### config.mk
export PLATFORM = asap7
export DESIGN_NAME = result_reader
export DESIGN_NICKNAME = d
export VERILOG_FILES = /design/src/rtl/result_reader.sv
export SDC_FILE = /design/constraint.sdc
export NUM_CORES = 1
export LEC_CHECK = 0
export ABC_AREA = 1
export BUFFER_PORTS_ARGS = -buffer_cell BUFx4_ASAP7_75t_R
export CORE_UTILIZATION = 40
export CORNER = TC
export CTS_CLUSTER_SIZE = 30
export DETAILED_ROUTE_END_ITERATION = 8
export PLACE_DENSITY_LB_ADDON = 0.25
export SLEW_MARGIN = 30
export SYNTH_ARGS = -nofsm -noshare
export SYNTH_HDL_FRONTEND = slang
export SYNTH_SLANG_ARGS = --single-unit
### constraint.sdc
# times in ps, capacitances in fF
create_clock -name clk -period 280 [get_ports clk]
set_clock_uncertainty 5 [all_clocks]
set_input_delay 70 -clock clk [delete_from_list [all_inputs] [get_ports clk]]
set_output_delay 70 -clock clk [all_outputs]
set_load 10 [all_outputs]
### src/rtl/result_reader.sv
// Streams NUM_ROWS rows of packed signed partial sums from the result SRAM,
// one PARTIAL_SUM_BW element per valid/ready handshake, column 0 first.
module result_reader #(
  parameter int ADDRESSSIZE    = 10,
  parameter int PARTIAL_SUM_BW = 20,
  parameter int MATRIX_SIZE    = 8,
  parameter int NUM_ROWS       = 8
) (
  input  logic                                  clk,
  input  logic                                  rstn,
  input  logic                                  start,
  input  logic [ADDRESSSIZE-1:0]                base_address,
  output logic [ADDRESSSIZE-1:0]                sram_address,
  input  logic [PARTIAL_SUM_BW*MATRIX_SIZE-1:0] sram_data_out,
  output logic                                  out_valid,
  input  logic                                  out_ready,
  output logic [PARTIAL_SUM_BW-1:0]             out_data,
  output logic                                  out_last,
  output logic                                  busy,
  output logic                                  done,
  output logic [2:0]                            o_dbg_state
);

  localparam int CW = (MATRIX_SIZE > 1) ? $clog2(MATRIX_SIZE) : 1;
  localparam int WW = PARTIAL_SUM_BW * MATRIX_SIZE;
  localparam logic [CW-1:0]          LAST_COL = CW'(MATRIX_SIZE - 1);
  localparam logic [ADDRESSSIZE-1:0] LAST_ROW = ADDRESSSIZE'(NUM_ROWS - 1);

  typedef enum logic [2:0] {
    S_IDLE = 3'd0,
    S_ADDR = 3'd1,
    S_WAIT = 3'd2,
    S_LOAD = 3'd3,
    S_SEND = 3'd4,
    S_FIN  = 3'd5
  } state_t;

  state_t                 r_state;
  state_t                 w_next;
  logic [ADDRESSSIZE-1:0] r_base;
  logic [ADDRESSSIZE-1:0] r_row;
  logic [ADDRESSSIZE-1:0] r_addr;
  logic [CW-1:0]          r_col;
  logic [WW-1:0]          r_row_data;
  logic                   w_hs;
  logic                   w_last_col;
  logic                   w_last_row;

  // Handshake: a beat transfers only on a cycle where out_valid and
  // out_ready are both high; while out_valid is high and out_ready is low,
  // out_data/out_last/out_valid are held unchanged.
  assign w_hs       = (r_state == S_SEND) && out_ready;
  assign w_last_col = (r_col == LAST_COL);
  assign w_last_row = (r_row == LAST_ROW);

  always_comb begin
    w_next = r_state;
    case (r_state)
      S_IDLE:  if (start) w_next = S_ADDR;
      S_ADDR:  w_next = S_WAIT;
      S_WAIT:  w_next = S_LOAD;
      S_LOAD:  w_next = S_SEND;
      S_SEND:  if (w_hs && w_last_col) w_next = w_last_row ? S_FIN : S_ADDR;
      S_FIN:   w_next = S_IDLE;
      default: w_next = S_IDLE;
    endcase
  end

  always_ff @(posedge clk or negedge rstn) begin
    if (!rstn) r_state <= S_IDLE;
    else       r_state <= w_next;
  end

  // The address register is loaded on entry to ADDR and otherwise holds,
  // so it stays stable through the one-cycle SRAM latency and after FIN.
  always_ff @(posedge clk or negedge rstn) begin
    if (!rstn) begin
      r_base     <= '0;
      r_row      <= '0;
      r_addr     <= '0;
      r_col      <= '0;
      r_row_data <= '0;
    end else begin
      case (r_state)
        S_IDLE: begin
          if (start) begin
            r_base <= base_address;
            r_row  <= '0;
            r_addr <= base_address;
          end
        end
        S_LOAD: begin
          r_row_data <= sram_data_out;
          r_col      <= '0;
        end
        S_SEND: begin
          if (w_hs) begin
            if (!w_last_col) begin
              r_col <= r_col + CW'(1);
            end else if (!w_last_row) begin
              r_row  <= r_row + ADDRESSSIZE'(1);
              r_addr <= r_base + r_row + ADDRESSSIZE'(1);
            end
          end
        end
        default: ;
      endcase
    end
  end

  assign sram_address = r_addr;
  assign out_valid    = (r_state == S_SEND);
  assign out_data     = out_valid ? r_row_data[r_col*PARTIAL_SUM_BW +: PARTIAL_SUM_BW] : '0;
  assign out_last     = out_valid && w_last_col && w_last_row;
  assign busy         = (r_state != S_IDLE) && (r_state != S_FIN);
  assign done         = (r_state == S_FIN);
  assign o_dbg_state  = r_state;

endmodule

---- Yosys cells after proc, flatten, opt, wreduce, memory -nomap -nowiden ----
Cells that the tools add are included.
W data, S select, Z words.
operators by class
  add/sub/neg operators ................... 4
  $mul .................................... 1
  eq/ne operators ......................... 14
  shift-type cells ........................ 1
  mux-type cells .......................... 18
  reduce and logical (&&, ||, !) cells .... 13
operator list
  cell                     count
  $shiftx A160 B9 Y20      1
  $mux W10                 8
  $pmux W10 S2             2
  $add A10 B1 Y10 const B  2
  $mux W20                 1
  $mux W3                  5
  $pmux W3 S5              1
  $add A10 B10 Y10         1
  $eq A10 B3 Y1 const B    1
  $eq A3 B3 Y1 const B     3
  $eq A3 B2 Y1 const B     2
  $mul A3 B3 Y6 const B    1
  $ne A2 B1 Y1 const B     3
  $ne A2 B2 Y1 const B     3
  $pmux W3 S2              1
  $logic_and A1 B1 Y1      5
  $reduce_and A5 Y1        1
  $reduce_and A2 Y1        2
  $reduce_bool A2 Y1       2
  $add A3 B1 Y3 const B    1
  $eq A3 B1 Y1 const B     1
  $logic_not A3 Y1         1
  $ne A3 B3 Y1 const B     1
  $reduce_and A3 Y1        1
  $reduce_bool A3 Y1       1
word-level totals
  register bits ........................... 196
  input port bits ......................... 174
  output and inout port bits .............. 37
  logic and storage cells ................. 57

---- Longest topological paths before layout ----
Gate-level depths: netlist of run 1.
  word-level depth ........................ 6
  depth in mapped cells ................... 11
  depth with buffers taken out ............ 9

---- Least setup slack after synthesis of run 1 ----
Ideal clock, no wire load.
  path kind ............................... register -> output
  from .................................... reg r_col[0]
  to ...................................... out out_data[11]
  arrival time ............................ 282.8 ps
  data required time ...................... 205.0 ps
  setup slack ............................. -77.8 ps
  stages on the path, launching flop included .. 9
  buffers on the path ..................... 2
  cells stage by stage .................... DFFASRHQNx1 BUFx6f INVx1 NOR2x1 INVx1 BUFx2 OA21x2 OA21x2 AOI221x1
between the ends
  word-level cells in the longest chain between the ends .. 3
ends and longest elaborated chain
  element                   line  RTL
  start: declaration        43    logic [CW-1:0] r_col;
  start signal: assignment  99    r_col <= r_col + CW'(1);
  $mul A3 B3 Y6             113   assign out_data = out_valid ? r_row_data[r_col*PARTIAL_SUM_BW +: PARTIAL_SUM_BW] : '0;
  $shiftx A160 B9 Y20       113
  $mux W20                  113
  end: declaration          17    output logic [PARTIAL_SUM_BW-1:0] out_data,
Every way passes these cells.

---- Final worst setup path of run 1 ----
  from .................................... reg r_col[1]
  to ...................................... out out_data[11]
The elaborated chain is that of the path after synthesis.

==> results.txt, run 1 <==
----------------------------------------------------
[Layout]
  Leading cell type in the layout, fill and taps excluded ... AO21x1_ASAP7_75t_R
  Ratio of cells with drive above 1 in the final layout ... 40.3%
  Commonest non-fill, non-tap cells in the layout ... AO21x1_ASAP7_75t_R (275), DFFASRHQNx1_ASAP7_75t_R (196), TIEHIx1_ASAP7_75t_R (196), BUFx4_ASAP7_75t_R (179), NOR2x1_ASAP7_75t_R (166)
  Total area of sequential cells ... roughly 74 µm²
  Net count reported at finish ... 1859
  Area of the multi-input gates ... 67.0 µm²
  Post-layout utilization of the core ... roughly 60%
  Count of antenna diodes in the layout ... 0
  Filler cell count ... about 1800
  Final design area excluding fillers ... around 220 µm²
  Layout area overhead ... 49.6%

[STA]
  Shortest period the worst path allows ... 404 ps
  Worst-case headroom to the max-slew limit ... 55.2%
  Final number of setup-violating endpoints ... 186
  Part of the cycle the worst path needs ... 144%
  Number of pins with negative max-slew slack in the final report ... 0
  Fmax ... about 2500 MHz
  Least setup slack across all paths after layout ... -124 ps
  Final total negative setup slack ... -5048 ps
  Slew of the pin with the lowest slew margin ... 143 ps
  Setup repair after global routing missed its margin ... true
  Final Hold Fails ... 0

[Floorplan]
  Starting Density ... 40.5%
  Core Rows ... 71
  DIE WIDTH ... 21.4 µm
  Die Y-Extent ... 21.4 µm
  Die area ... 456 µm²
  Number of top-level pins ... 211
  Core region area ... 371 µm²

[Power]
  Total power draw ... 5.20 mW
  Total power per unit cell area ... 23200 mW/mm²
  Highest ir drop seen on vdd ... 7.50 mV
  Leakage ... about 190 nW

[Placed design]
  Half-perimeter wire length after detailed placement ... 2750 µm
  Area of placed instances ... roughly 190 µm²
  PortBufs ... 210
  Final weighted congestion in routability-driven placement ... between 0.5 and 0.6

[CTS]
  CTS Buf Count ... 17
  Number of sinks handled by clock tree synthesis ... ~200
  Clk pin slew, worst setup/hold paths ... 19 ps
  Root buffer cell ... BUFx4_ASAP7_75t_R
  CTS H-tree depth ... 4
  Maximum buffer depth of the clock tree ... 2
  Clk Latency, worst-skew pair ... 90 ps
  CTS tree ... built

[Drt]
  Antenna viol nets, final ... 0
  Initial DRC Count ... 276
  DR vias ... 12200
  Wire length per cell ... 2.21 µm
  M4 WL ... ~400 µm
  Length of routed wiring on M2 ... 1530 µm
  Total Wirelength ... 4060 µm
  WL M3 ... ~2000 µm
  Pre-antenna DRT Iters ... 5
  Number of vias per cell after detailed routing ... roughly 6.6
  Residual DRC count ... 0

[Critical path]
  Highest fanout seen on the critical path ... 20
  Startpoint type of the worst setup path ... flip-flop
  Critical path class ... flip-flop to output port
  Type of element capturing the critical path ... output port
  Required time at the endpoint of the critical path ... 205 ps
  Data arrival, critical path ... 329 ps

[Synth]
  Yosys warning count ... 1
  Instance count of the mapped netlist ... 1017
  Yosys cell types ... 32
  Sequential share of the synthesized area ... 49.5%
  Cell area after synthesis ... 150 µm²
  Average footprint of a synthesized cell ... 0.147 µm²
  Register bit count reported by yosys ... just under 200

[Global routing]
  Pin count of the biggest net entering global routing ... between 40 and 50
  Tot GR Track Use ... roughly a tenth
  Vias in the first global route ... 10800
  Wire length of the first global-routing pass ... 5710 µm
  Total congestion overflow after global routing ... 0

[Outcome]
  Violated checks ... negative setup slack
  Outcome ... finished, violations left

[Worst hold path]
  Class of the worst hold path ... input port to flip-flop

[Flow run]
  Number of violations of the max-capacitance limit ... 0

----------------------------------------------------
## flip-flops by register name (all words and copies together), names as in the netlist
| name | cells |
|---|---|
| r_col | 3 |
| o_dbg_state | 3 |
| r_row_data | 160 |
| sram_address | 10 |
| r_base | 10 |
| r_row | 10 |
## cell usage after synthesis
cell / count / area (µm²)
OR4x1_ASAP7_75t_R: 2 / 0.204
INVx2_ASAP7_75t_R: 2 / 0.117
OAI21x1_ASAP7_75t_R: 14 / 1.63
AO21x1_ASAP7_75t_R: 275 / 24.1
MAJx2_ASAP7_75t_R: 1 / 0.131
BUFx12f_ASAP7_75t_R: 1 / 0.262
NOR2x2_ASAP7_75t_R: 3 / 0.437
BUFx3_ASAP7_75t_R: 21 / 1.84
AOI221x1_ASAP7_75t_R: 40 / 8.16
NAND2x2_ASAP7_75t_R: 5 / 0.729
AOI22x1_ASAP7_75t_R: 1 / 0.146
AND3x1_ASAP7_75t_R: 7 / 0.612
TIEHIx1_ASAP7_75t_R: 1 / 0.0437
AOI21x1_ASAP7_75t_R: 11 / 1.28
NAND3x1_ASAP7_75t_R: 3 / 0.481
OR3x1_ASAP7_75t_R: 2 / 0.175
NAND2x1_ASAP7_75t_R: 21 / 1.84
AND4x1_ASAP7_75t_R: 1 / 0.102
AND2x2_ASAP7_75t_R: 17 / 1.49
OA211x2_ASAP7_75t_R: 1 / 0.117
OAI22x1_ASAP7_75t_R: 2 / 0.292
XOR2x2_ASAP7_75t_R: 8 / 1.28
BUFx6f_ASAP7_75t_R: 3 / 0.437
OA21x2_ASAP7_75t_R: 45 / 4.59
NOR3x1_ASAP7_75t_R: 3 / 0.481
BUFx2_ASAP7_75t_R: 50 / 3.65
XNOR2x2_ASAP7_75t_R: 4 / 0.642
FAx1_ASAP7_75t_R: 1 / 0.204
NOR2x1_ASAP7_75t_R: 185 / 16.2
INVx4_ASAP7_75t_R: 2 / 0.175
DFFASRHQNx1_ASAP7_75t_R: 196 / 74.3
INVx1_ASAP7_75t_R: 89 / 3.89
## kinds of logic (layout without fill, tap and decap cells)
family	count (synthesis)	after routing	synth area share (%)
AOI/OAI and AO/OA	389	389	26.9
xor gates and xnor gates	12	12	1.28
adders and majority gates	2	2	0.224
buffers and inverters	168	653	6.91
DFF	196	196	49.5
other	1	196	0.0292
and+or+nand+nor	249	249	15.2
## critical path, stage by stage (launching register included)
cell                     delay, ps
DFFASRHQNx1_ASAP7_75t_R         67
BUFx3_ASAP7_75t_R               26
INVx2_ASAP7_75t_R               11
BUFx6f_ASAP7_75t_R              27
AO21x1_ASAP7_75t_R              21
AO21x1_ASAP7_75t_R              19
AOI221x1_ASAP7_75t_R            30
BUFx6f_ASAP7_75t_R              33
## final cells by class
cell class | count | area share [%]
clock inverters | 14 | 1.41
repair buffers | 528 | 26.3
well taps | 142 | 1.85
multi-input cells | 652 | 29.9
tie cells | 196 | 3.82
clock buffers | 18 | 1.58
inverters | 93 | 2.01
flip-flops and latches | 196 | 33.1
## final timing paths
path,from,cells after the start,slack [ps],end
setup / recovery,r_col[1],7,-124,out_data[11]
hold / removal,base_address[9],2,6,r_base[9]
setup reg to reg,r_col[1],12,-44,sram_address[1]
hold reg to reg,sram_address[8],3,67,sram_address[8]
max in group asynchronous,rstn,4,134,r_row_data[65]
min in group asynchronous,rstn,3,13,r_row_data[4]
## metal layers
layer / up-vias / track usage [%]
M1: 4523 / -
M2: 6755 / 23.9
M3: 776 / 19.1
M4: 130 / 2.93
M5: 2 / 2.54
M6: 0 / 0
M7: - / 0
## per-stage QoR
step	instances	setup slack [ps]	hold WS [ps]
6_report	1839	-124	5.67
5_1_grt	1839	-135	0.186
4_1_cts	1736	-128	0.000479
3_5_place_dp	1578	-46.6	64.8
3_3_place_gp	1578	-45.1	65.2
2_1_floorplan	1212	-49.4	43.8
## repair_timing
item | 4_1_cts | 5_1_grt
pin swaps | 6 | 38
hold buffers | 117 | 46
gates cloned | 1 | 40
setup endpoints to repair | 110 | 154
resized for setup | 109 | 162
hold endpoints to repair | 154 | 56
setup buffers | 9 | 19
## power breakdown
group	switching, mW	leakage, nW	internal, mW
Sequential	0.300	32.6	1.32
Combinational	1.36	154	1.55
Clock	0.370	7.71	0.303
Total	2.03	194	3.17
No activity file was read; power rests on OpenSTA's default activity.
==> inputs of run 2 (changes only) <==
- BUFFER_PORTS_ARGS: -buffer_cell BUFx4_ASAP7_75t_R -> -buffer_cell BUFx2_ASAP7_75t_R
==> run 2 against run 1 <==
The run still ends with negative setup slack unresolved. Non-clock buffer count down 20. Worst setup slack better by 4.0 ps. Final area down 4.1%. Cell count down 1.0%. Combinational power down 4%. Maximum frequency up 1.0%. Sequential power about the same. Total power down 2.6%. Utilization down 2.5 points.
==> results.txt, run 2 (same netlist as run 1, synthesis figures left out) <==
----------------------------------------------------
[STA]
  Setup repair after global routing missed its margin ... true
  Minimum hold slack ... 6.27 ps (+0.608 ps)
  Fmax ... 2500 MHz (+1.0%)
  Part of the cycle the worst path needs ... 143% (-1.4 points)
  Number of pins with negative max-slew slack in the final report ... 0 (unchanged)
  Slew of the pin with the lowest slew margin ... 142 ps (-1.54 ps)
  Shortest period the worst path allows ... 399 ps (-4.05 ps)
  Least setup slack across all paths after layout ... -119 ps (+4.05 ps)
  Final Hold Fails ... 0 (unchanged)
  Worst-case headroom to the max-slew limit ... 55.7% (+0.48 points)
  Final number of setup-violating endpoints ... 196 (+5.4%)

[Critical path]
  Cell Chain, Critical Path ... BUFx6f > BUFx10 > AO21x1 > AO21x1 > AOI221x1 > BUFx6f
  Data arrival, critical path ... 324 ps (-4 ps)
  Type of element capturing the critical path ... output port
  Highest fanout seen on the critical path ... 41 (+110%)
  CP startpoint ... r_col[0]
  Startpoint type of the worst setup path ... flip-flop
  Critical path class ... flip-flop to output port
  Required time at the endpoint of the critical path ... 205 ps (about the same)
  Slowest cell on crit path ... DFFASRHQNx1_ASAP7_75t_R
  Slowest cell delay on critical path ... 61 ps (-6 ps)
  Startpoint of the most critical register-to-register path ... r_col[1]

[Power]
  Highest ir drop seen on vdd ... 7.00 mV (-6.6%)
  Total power per unit cell area ... 23600 mW/mm² (+1.6%)
  Leakage ... 180 nW (-7.7%)

[Global routing]
  Pin count of the biggest net entering global routing ... 59 (+31%)
  Wire length of the first global-routing pass ... 5810 µm (+1.8%)
  Tot GR Track Use ... 10.1% (+0.28 points)
  Total congestion overflow after global routing ... 0 (unchanged)
  Vias in the first global route ... 11000 (+1.5%)

[Drt]
  Total Wirelength ... 4020 µm (-0.99%)
  Residual DRC count ... 0 (unchanged)
  Pre-antenna DRT Iters ... 4 (-1)
  Antenna viol nets, final ... 0 (unchanged)
  DR vias ... 12200 (-0.090%)
  Number of vias per cell after detailed routing ... 6.69 (+0.95%)
  Initial DRC Count ... 265 (-4.0%)
  Wire length per cell ... 2.21 µm (about the same)

[Floorplan]
  Number of top-level pins ... 211 (unchanged)
  Starting Density ... 40.5% (unchanged)
  DIE WIDTH ... 21.4 µm (unchanged)
  Die area ... 456 µm² (unchanged)
  Die Y-Extent ... 21.4 µm (unchanged)
  Core region area ... 371 µm² (unchanged)
  Core Rows ... 71 (unchanged)

[Outcome]
  Outcome ... finished, violations left
  Violated checks ... negative setup slack

[Layout]
  Layout area overhead ... 43.4%
  Commonest non-fill, non-tap cells in the layout ... BUFx2_ASAP7_75t_R (335), AO21x1_ASAP7_75t_R (275), DFFASRHQNx1_ASAP7_75t_R (196), TIEHIx1_ASAP7_75t_R (196), NOR2x1_ASAP7_75t_R (165)
  Biggest register ... r_row_data
  Net count reported at finish ... 1840 (-1.0%)
  Max reg flops ... 160 (unchanged)
  Leading cell type in the layout, fill and taps excluded ... BUFx2_ASAP7_75t_R
  Ratio of cells with drive above 1 in the final layout ... 39.6% (-0.68 points)
  Count of antenna diodes in the layout ... 0 (unchanged)
  Count of non-filler cells in the finished layout ... 1820 (-1.0%)

[CTS]
  CTS H-tree depth ... 4 (unchanged)
  Root buffer cell ... BUFx4_ASAP7_75t_R
  CTS Buf Count ... 17 (unchanged)
  Clk pin slew, worst setup/hold paths ... 21 ps (+2 ps)
  Number of sinks handled by clock tree synthesis ... 196 (unchanged)
  CTS tree ... built
  Maximum buffer depth of the clock tree ... 2 (unchanged)
  Clk Latency, worst-skew pair ... 89 ps (about the same)

[Placed design]
  Final weighted congestion in routability-driven placement ... 0.568 (-3.3%)
  PortBufs ... 210 (unchanged)
  Half-perimeter wire length after detailed placement ... 2700 µm (-1.6%)
  Cell count after placement ... 1579 (+0.063%)

[Worst hold path]
  Class of the worst hold path ... input port to asynchronous set/reset pin

[Flow run]
  Number of violations of the max-capacitance limit ... 0 (unchanged)

----------------------------------------------------
## run 2: cell count changes in the layout (fill, tap and decap cells not counted), sizes merged
| cell | delta |
|---|---|
| BUF | -18 |
| CKINVDC | -7 |
| INV | +6 |
## run 2: through the flow
stage               utilization (%)  power [mW]  cell area, µm²  TNS (ps)  setup WS [ps]
floorplan                         -        3.43             159     -1905          -49.4
global placement               49.4        3.84             183     -1112          -35.4
detailed placement             49.4        3.86             183     -1218          -38.2
CTS                            55.1        4.64             204     -3630           -125
global route                   58.0        5.22             215     -6478           -133
finish                         58.0        5.07             215     -4826           -119
## run 2: worst paths after layout
check / end / slack (ps) / cells after the start
worst max-delay path: out_data[8] / -119 / 6
worst min-delay path: r_row_data[86] / 6 / 2
worst max register to register: sram_address[7] / -37 / 12
worst min register to register: sram_address[6] / 67 / 3
max in group asynchronous: r_row_data[18] / 163 / 3
min in group clk: r_row_data[35] / 11 / 3
## run 2: metal layers
metal,part of all wire [%],track usage (%),wire length [µm],vias to the layer above
M1,-,-,-,4486
M2,39,24.0,1550,6743
M3,48,19.7,1940,806
M4,9.5,2.86,380,140
M5,3.7,3.23,150,0
M6,0,0,0,0
M7,0,0,0,-
## run 2: cell type report
type	instances	area [µm²]
multi-input combinational	652	67.2
timing repair inverter	1	0.0583
inverter	93	4.49
timing repair buffer	508	51.2
tie	196	8.57
tap	142	4.14
fill	1941	156
clock inverter	12	1.15
clock buffer	20	3.98
sequential	196	74.3
## run 2: timing repair
action / 4_1_cts / 5_1_grt
hold endpoints to repair: 203 / 0
hold buffers: 163 / 0
gates resized for setup: 96 / 117
setup endpoints to repair: 58 / 163
setup buffers: 4 / 10
pin swaps: 2 / 28
cloned: 6 / 26
## run 2: where the power goes
group / internal [mW] / switching (mW) / total [mW] / leakage, nW
combinational: 1.47 / 1.32 / 2.79 / 140
sequential: 1.32 / 0.307 / 1.62 / 32.6
clock: 0.318 / 0.330 / 0.648 / 7.36
total: 3.11 / 1.96 / 5.07 / 180
## run 2: worst max-delay path: cells and delay by family, from the launching register on
kind	cells	cell delay [ps]
buffers and inverters	3	87
AO/OA/AOI/OAI	3	78
flip-flops	1	61
==> inputs of run 3 (changes only) <==
- CORE_UTILIZATION: 40 -> 52
==> run 3 against run 2 <==
The run still ends with negative setup slack unresolved. Utilization is 19 points higher. Sequential cell count stayed put. Sequential power hardly changed. Total power is 3.5% higher. Critical path depth is 1 higher. Final area is 2.0% higher. Clock power is 6.0% lower. Sequential share of layout area is 0.69 points lower. Worst setup slack worse by 0.65 ps. Clock-buffer cell count is 1 lower.
==> results.txt, run 3 (same netlist as run 1, synthesis figures left out) <==
----------------------------------------------------
[Outcome]
  Outcome ... finished, violations left
  Violated checks ... negative setup slack

[Power]
  Total power per unit cell area ... 23900 mW/mm² (+1.4%)
  Leakage ... 189 nW (+5.5%)
  Highest ir drop seen on vdd ... 9.24 mV (+32%)

[STA]
  Number of pins with negative max-slew slack in the final report ... 0 (unchanged)
  Part of the cycle the worst path needs ... 143% (+0.23 points)
  Final number of setup-violating endpoints ... 158 (-19%)
  Shortest period the worst path allows ... 400 ps (+0.653 ps)
  Worst-case headroom to the max-slew limit ... 61.5% (+5.8 points)
  Final Hold Fails ... 0 (unchanged)
  Setup repair after global routing missed its margin ... true
  Slew of the pin with the lowest slew margin ... 123 ps (-18.5 ps)
  Least setup slack across all paths after layout ... -120 ps (-0.653 ps)
  Final total negative setup slack ... -4514 ps (+312 ps)
  Fmax ... 2500 MHz (-0.16%)

[Floorplan]
  Core region area ... 284 µm² (-23%)
  Core Rows ... 62 (-13%)
  Starting Density ... 52.8% (+12 points)
  Number of top-level pins ... 211 (unchanged)
  Die area ... 360 µm² (-21%)
  DIE WIDTH ... 19.0 µm (-11%)
  Die Y-Extent ... 19.0 µm (-11%)

[Critical path]
  CP bufs+invs ... 4 (+1)
  Highest fanout seen on the critical path ... 11 (-73%)
  Startpoint type of the worst setup path ... flip-flop
  Slowest cell delay on critical path ... 61 ps (about the same)
  Data arrival, critical path ... 325 ps (about the same)
  Most Frequent Cell on Critical Path ... BUFx6f_ASAP7_75t_R
  Slowest cell on crit path ... DFFASRHQNx1_ASAP7_75t_R
  Required time at the endpoint of the critical path ... 205 ps (about the same)
  Type of element capturing the critical path ... output port
  Cell Chain, Critical Path ... BUFx6f > NOR2x2 > BUFx6f > BUFx12f > AOI221x1 > AOI221x1 > BUFx6f
  Family with the most delay on the worst path ... buffers and inverters
  Critical path class ... flip-flop to output port

[Layout]
  Commonest non-fill, non-tap cells in the layout ... BUFx2_ASAP7_75t_R (336), AO21x1_ASAP7_75t_R (275), DFFASRHQNx1_ASAP7_75t_R (196), TIEHIx1_ASAP7_75t_R (196), NOR2x1_ASAP7_75t_R (146)
  Filler cell count ... 1194 (-38%)
  Leading cell type in the layout, fill and taps excluded ... BUFx2_ASAP7_75t_R
  Count of antenna diodes in the layout ... 0 (unchanged)
  Ratio of cells with drive above 1 in the final layout ... 41.2% (+1.5 points)
  Max reg flops ... 160 (unchanged)
  Count of non-filler cells in the finished layout ... 1815 (-0.27%)
  Layout area overhead ... 46.3%
  Post-layout utilization of the core ... 77.3% (+19 points)
  Biggest register ... r_row_data
  Net count reported at finish ... 1856 (+0.87%)

[Flow run]
  Number of violations of the max-capacitance limit ... 0 (unchanged)

[CTS]
  CTS H-tree depth ... 4 (unchanged)
  Clk pin slew, worst setup/hold paths ... 23 ps (+2 ps)
  Clk Latency, worst-skew pair ... 87 ps (-2 ps)
  Root buffer cell ... BUFx4_ASAP7_75t_R
  Number of sinks handled by clock tree synthesis ... 196 (unchanged)
  Maximum buffer depth of the clock tree ... 2 (unchanged)
  CTS Buf Count ... 17 (unchanged)
  CTS tree ... built

[Placed design]
  Half-perimeter wire length after detailed placement ... 2550 µm (-5.6%)
  PortBufs ... 210 (unchanged)
  Cell count after placement ... 1550 (-1.8%)
  Final weighted congestion in routability-driven placement ... 0.584 (+2.8%)

[Global routing]
  Vias in the first global route ... 11000 (+0.39%)
  Total congestion overflow after global routing ... 0 (unchanged)
  Tot GR Track Use ... 11.9% (+1.8 points)
  Wire length of the first global-routing pass ... 5530 µm (-4.8%)
  Pin count of the biggest net entering global routing ... 46 (-22%)

[Drt]
  Antenna viol nets, final ... 0 (unchanged)
  Residual DRC count ... 0 (unchanged)
  Number of vias per cell after detailed routing ... 6.90 (+3.2%)
  Wire length per cell ... 2.17 µm (-1.5%)
  Total Wirelength ... 3950 µm (-1.8%)
  DR vias ... 12500 (+2.9%)
  Initial DRC Count ... 259 (-2.3%)
  Pre-antenna DRT Iters ... 4 (unchanged)

[Worst hold path]
  Class of the worst hold path ... input port to flip-flop

----------------------------------------------------
==> run 3: path summary, 6_finish.rpt <==
kind	startpoint	endpoint	slack, ps	depth (start not counted)
max	r_col[0]	out_data[9]	-120	7
min	sram_data_out[130]	r_row_data[130]	9	3
max reg2reg	o_dbg_state[0]	sram_address[8]	-33	12
min reg2reg	sram_address[6]	sram_address[6]	65	3
max in group asynchronous	rstn	r_row_data[90]	137	4
min in group asynchronous	rstn	r_row_data[62]	14	3
==> run 3: per-layer routing <==
layer	wire, µm	track usage [%]
M4	481	3.27
M3	1990	23.4
M7	0	0
M5	150	3.61
M2	1330	28.4
M6	0	0
==> run 3: layout make-up <==
class	count	area (µm²)	share of cell area [%]
clock inverter	10	0.962	0.439
timing repair inverter	1	0.0729	0.0332
tie	196	8.57	3.91
clock buffer	19	3.72	1.69
tap	124	3.62	1.65
multi-input combinational	652	68.1	31.1
sequential	196	74.3	33.9
inverter	93	4.51	2.05
timing repair buffer	524	55.5	25.3
==> run 3: power by group <==
group | switching [mW] | leakage (nW) | internal (mW)
clock | 0.316 | 6.68 | 0.293
sequential | 0.332 | 32.6 | 1.32
combinational | 1.38 | 150 | 1.60
total | 2.03 | 189 | 3.21
==> run 3: worst reg2reg max path: stages (launching register included) <==
cell	delay (ps)
DFFASRHQNx1_ASAP7_75t_R	70
NAND2x2_ASAP7_75t_R	24
NOR2x2_ASAP7_75t_R	17
BUFx6f_ASAP7_75t_R	22
NAND2x2_ASAP7_75t_R	13
BUFx3_ASAP7_75t_R	22
OAI21x1_ASAP7_75t_R	15
NOR2x2_ASAP7_75t_R	24
BUFx6f_ASAP7_75t_R	23
NAND2x2_ASAP7_75t_R	15
INVx4_ASAP7_75t_R	17
OAI21x1_ASAP7_75t_R	14
OAI21x1_ASAP7_75t_R	13
==> run 3: through the flow <==
stage | total power [mW] | hold WS [ps] | area [µm²] | setup slack, ps
finish | 5.24 | 9.45 | 219 | -120
floorplan | 3.43 | 43.8 | 159 | -49.4
global route | 5.38 | 4.24 | 219 | -133
detailed placement | 3.79 | 64.8 | 181 | -48.2
global placement | 3.76 | 63.6 | 181 | -45.8
CTS | 4.58 | 0.617 | 203 | -118
==> run 3: repair_timing <==
item                                    in CTS  in global routing
pin swaps                                    9                 33
endpoints found under the setup margin      49                217
hold buffers                               161                  3
hold endpoints to repair                   198                 11
gates cloned                                 2                 34
setup buffers                                9                 30
resized for setup                          113                191
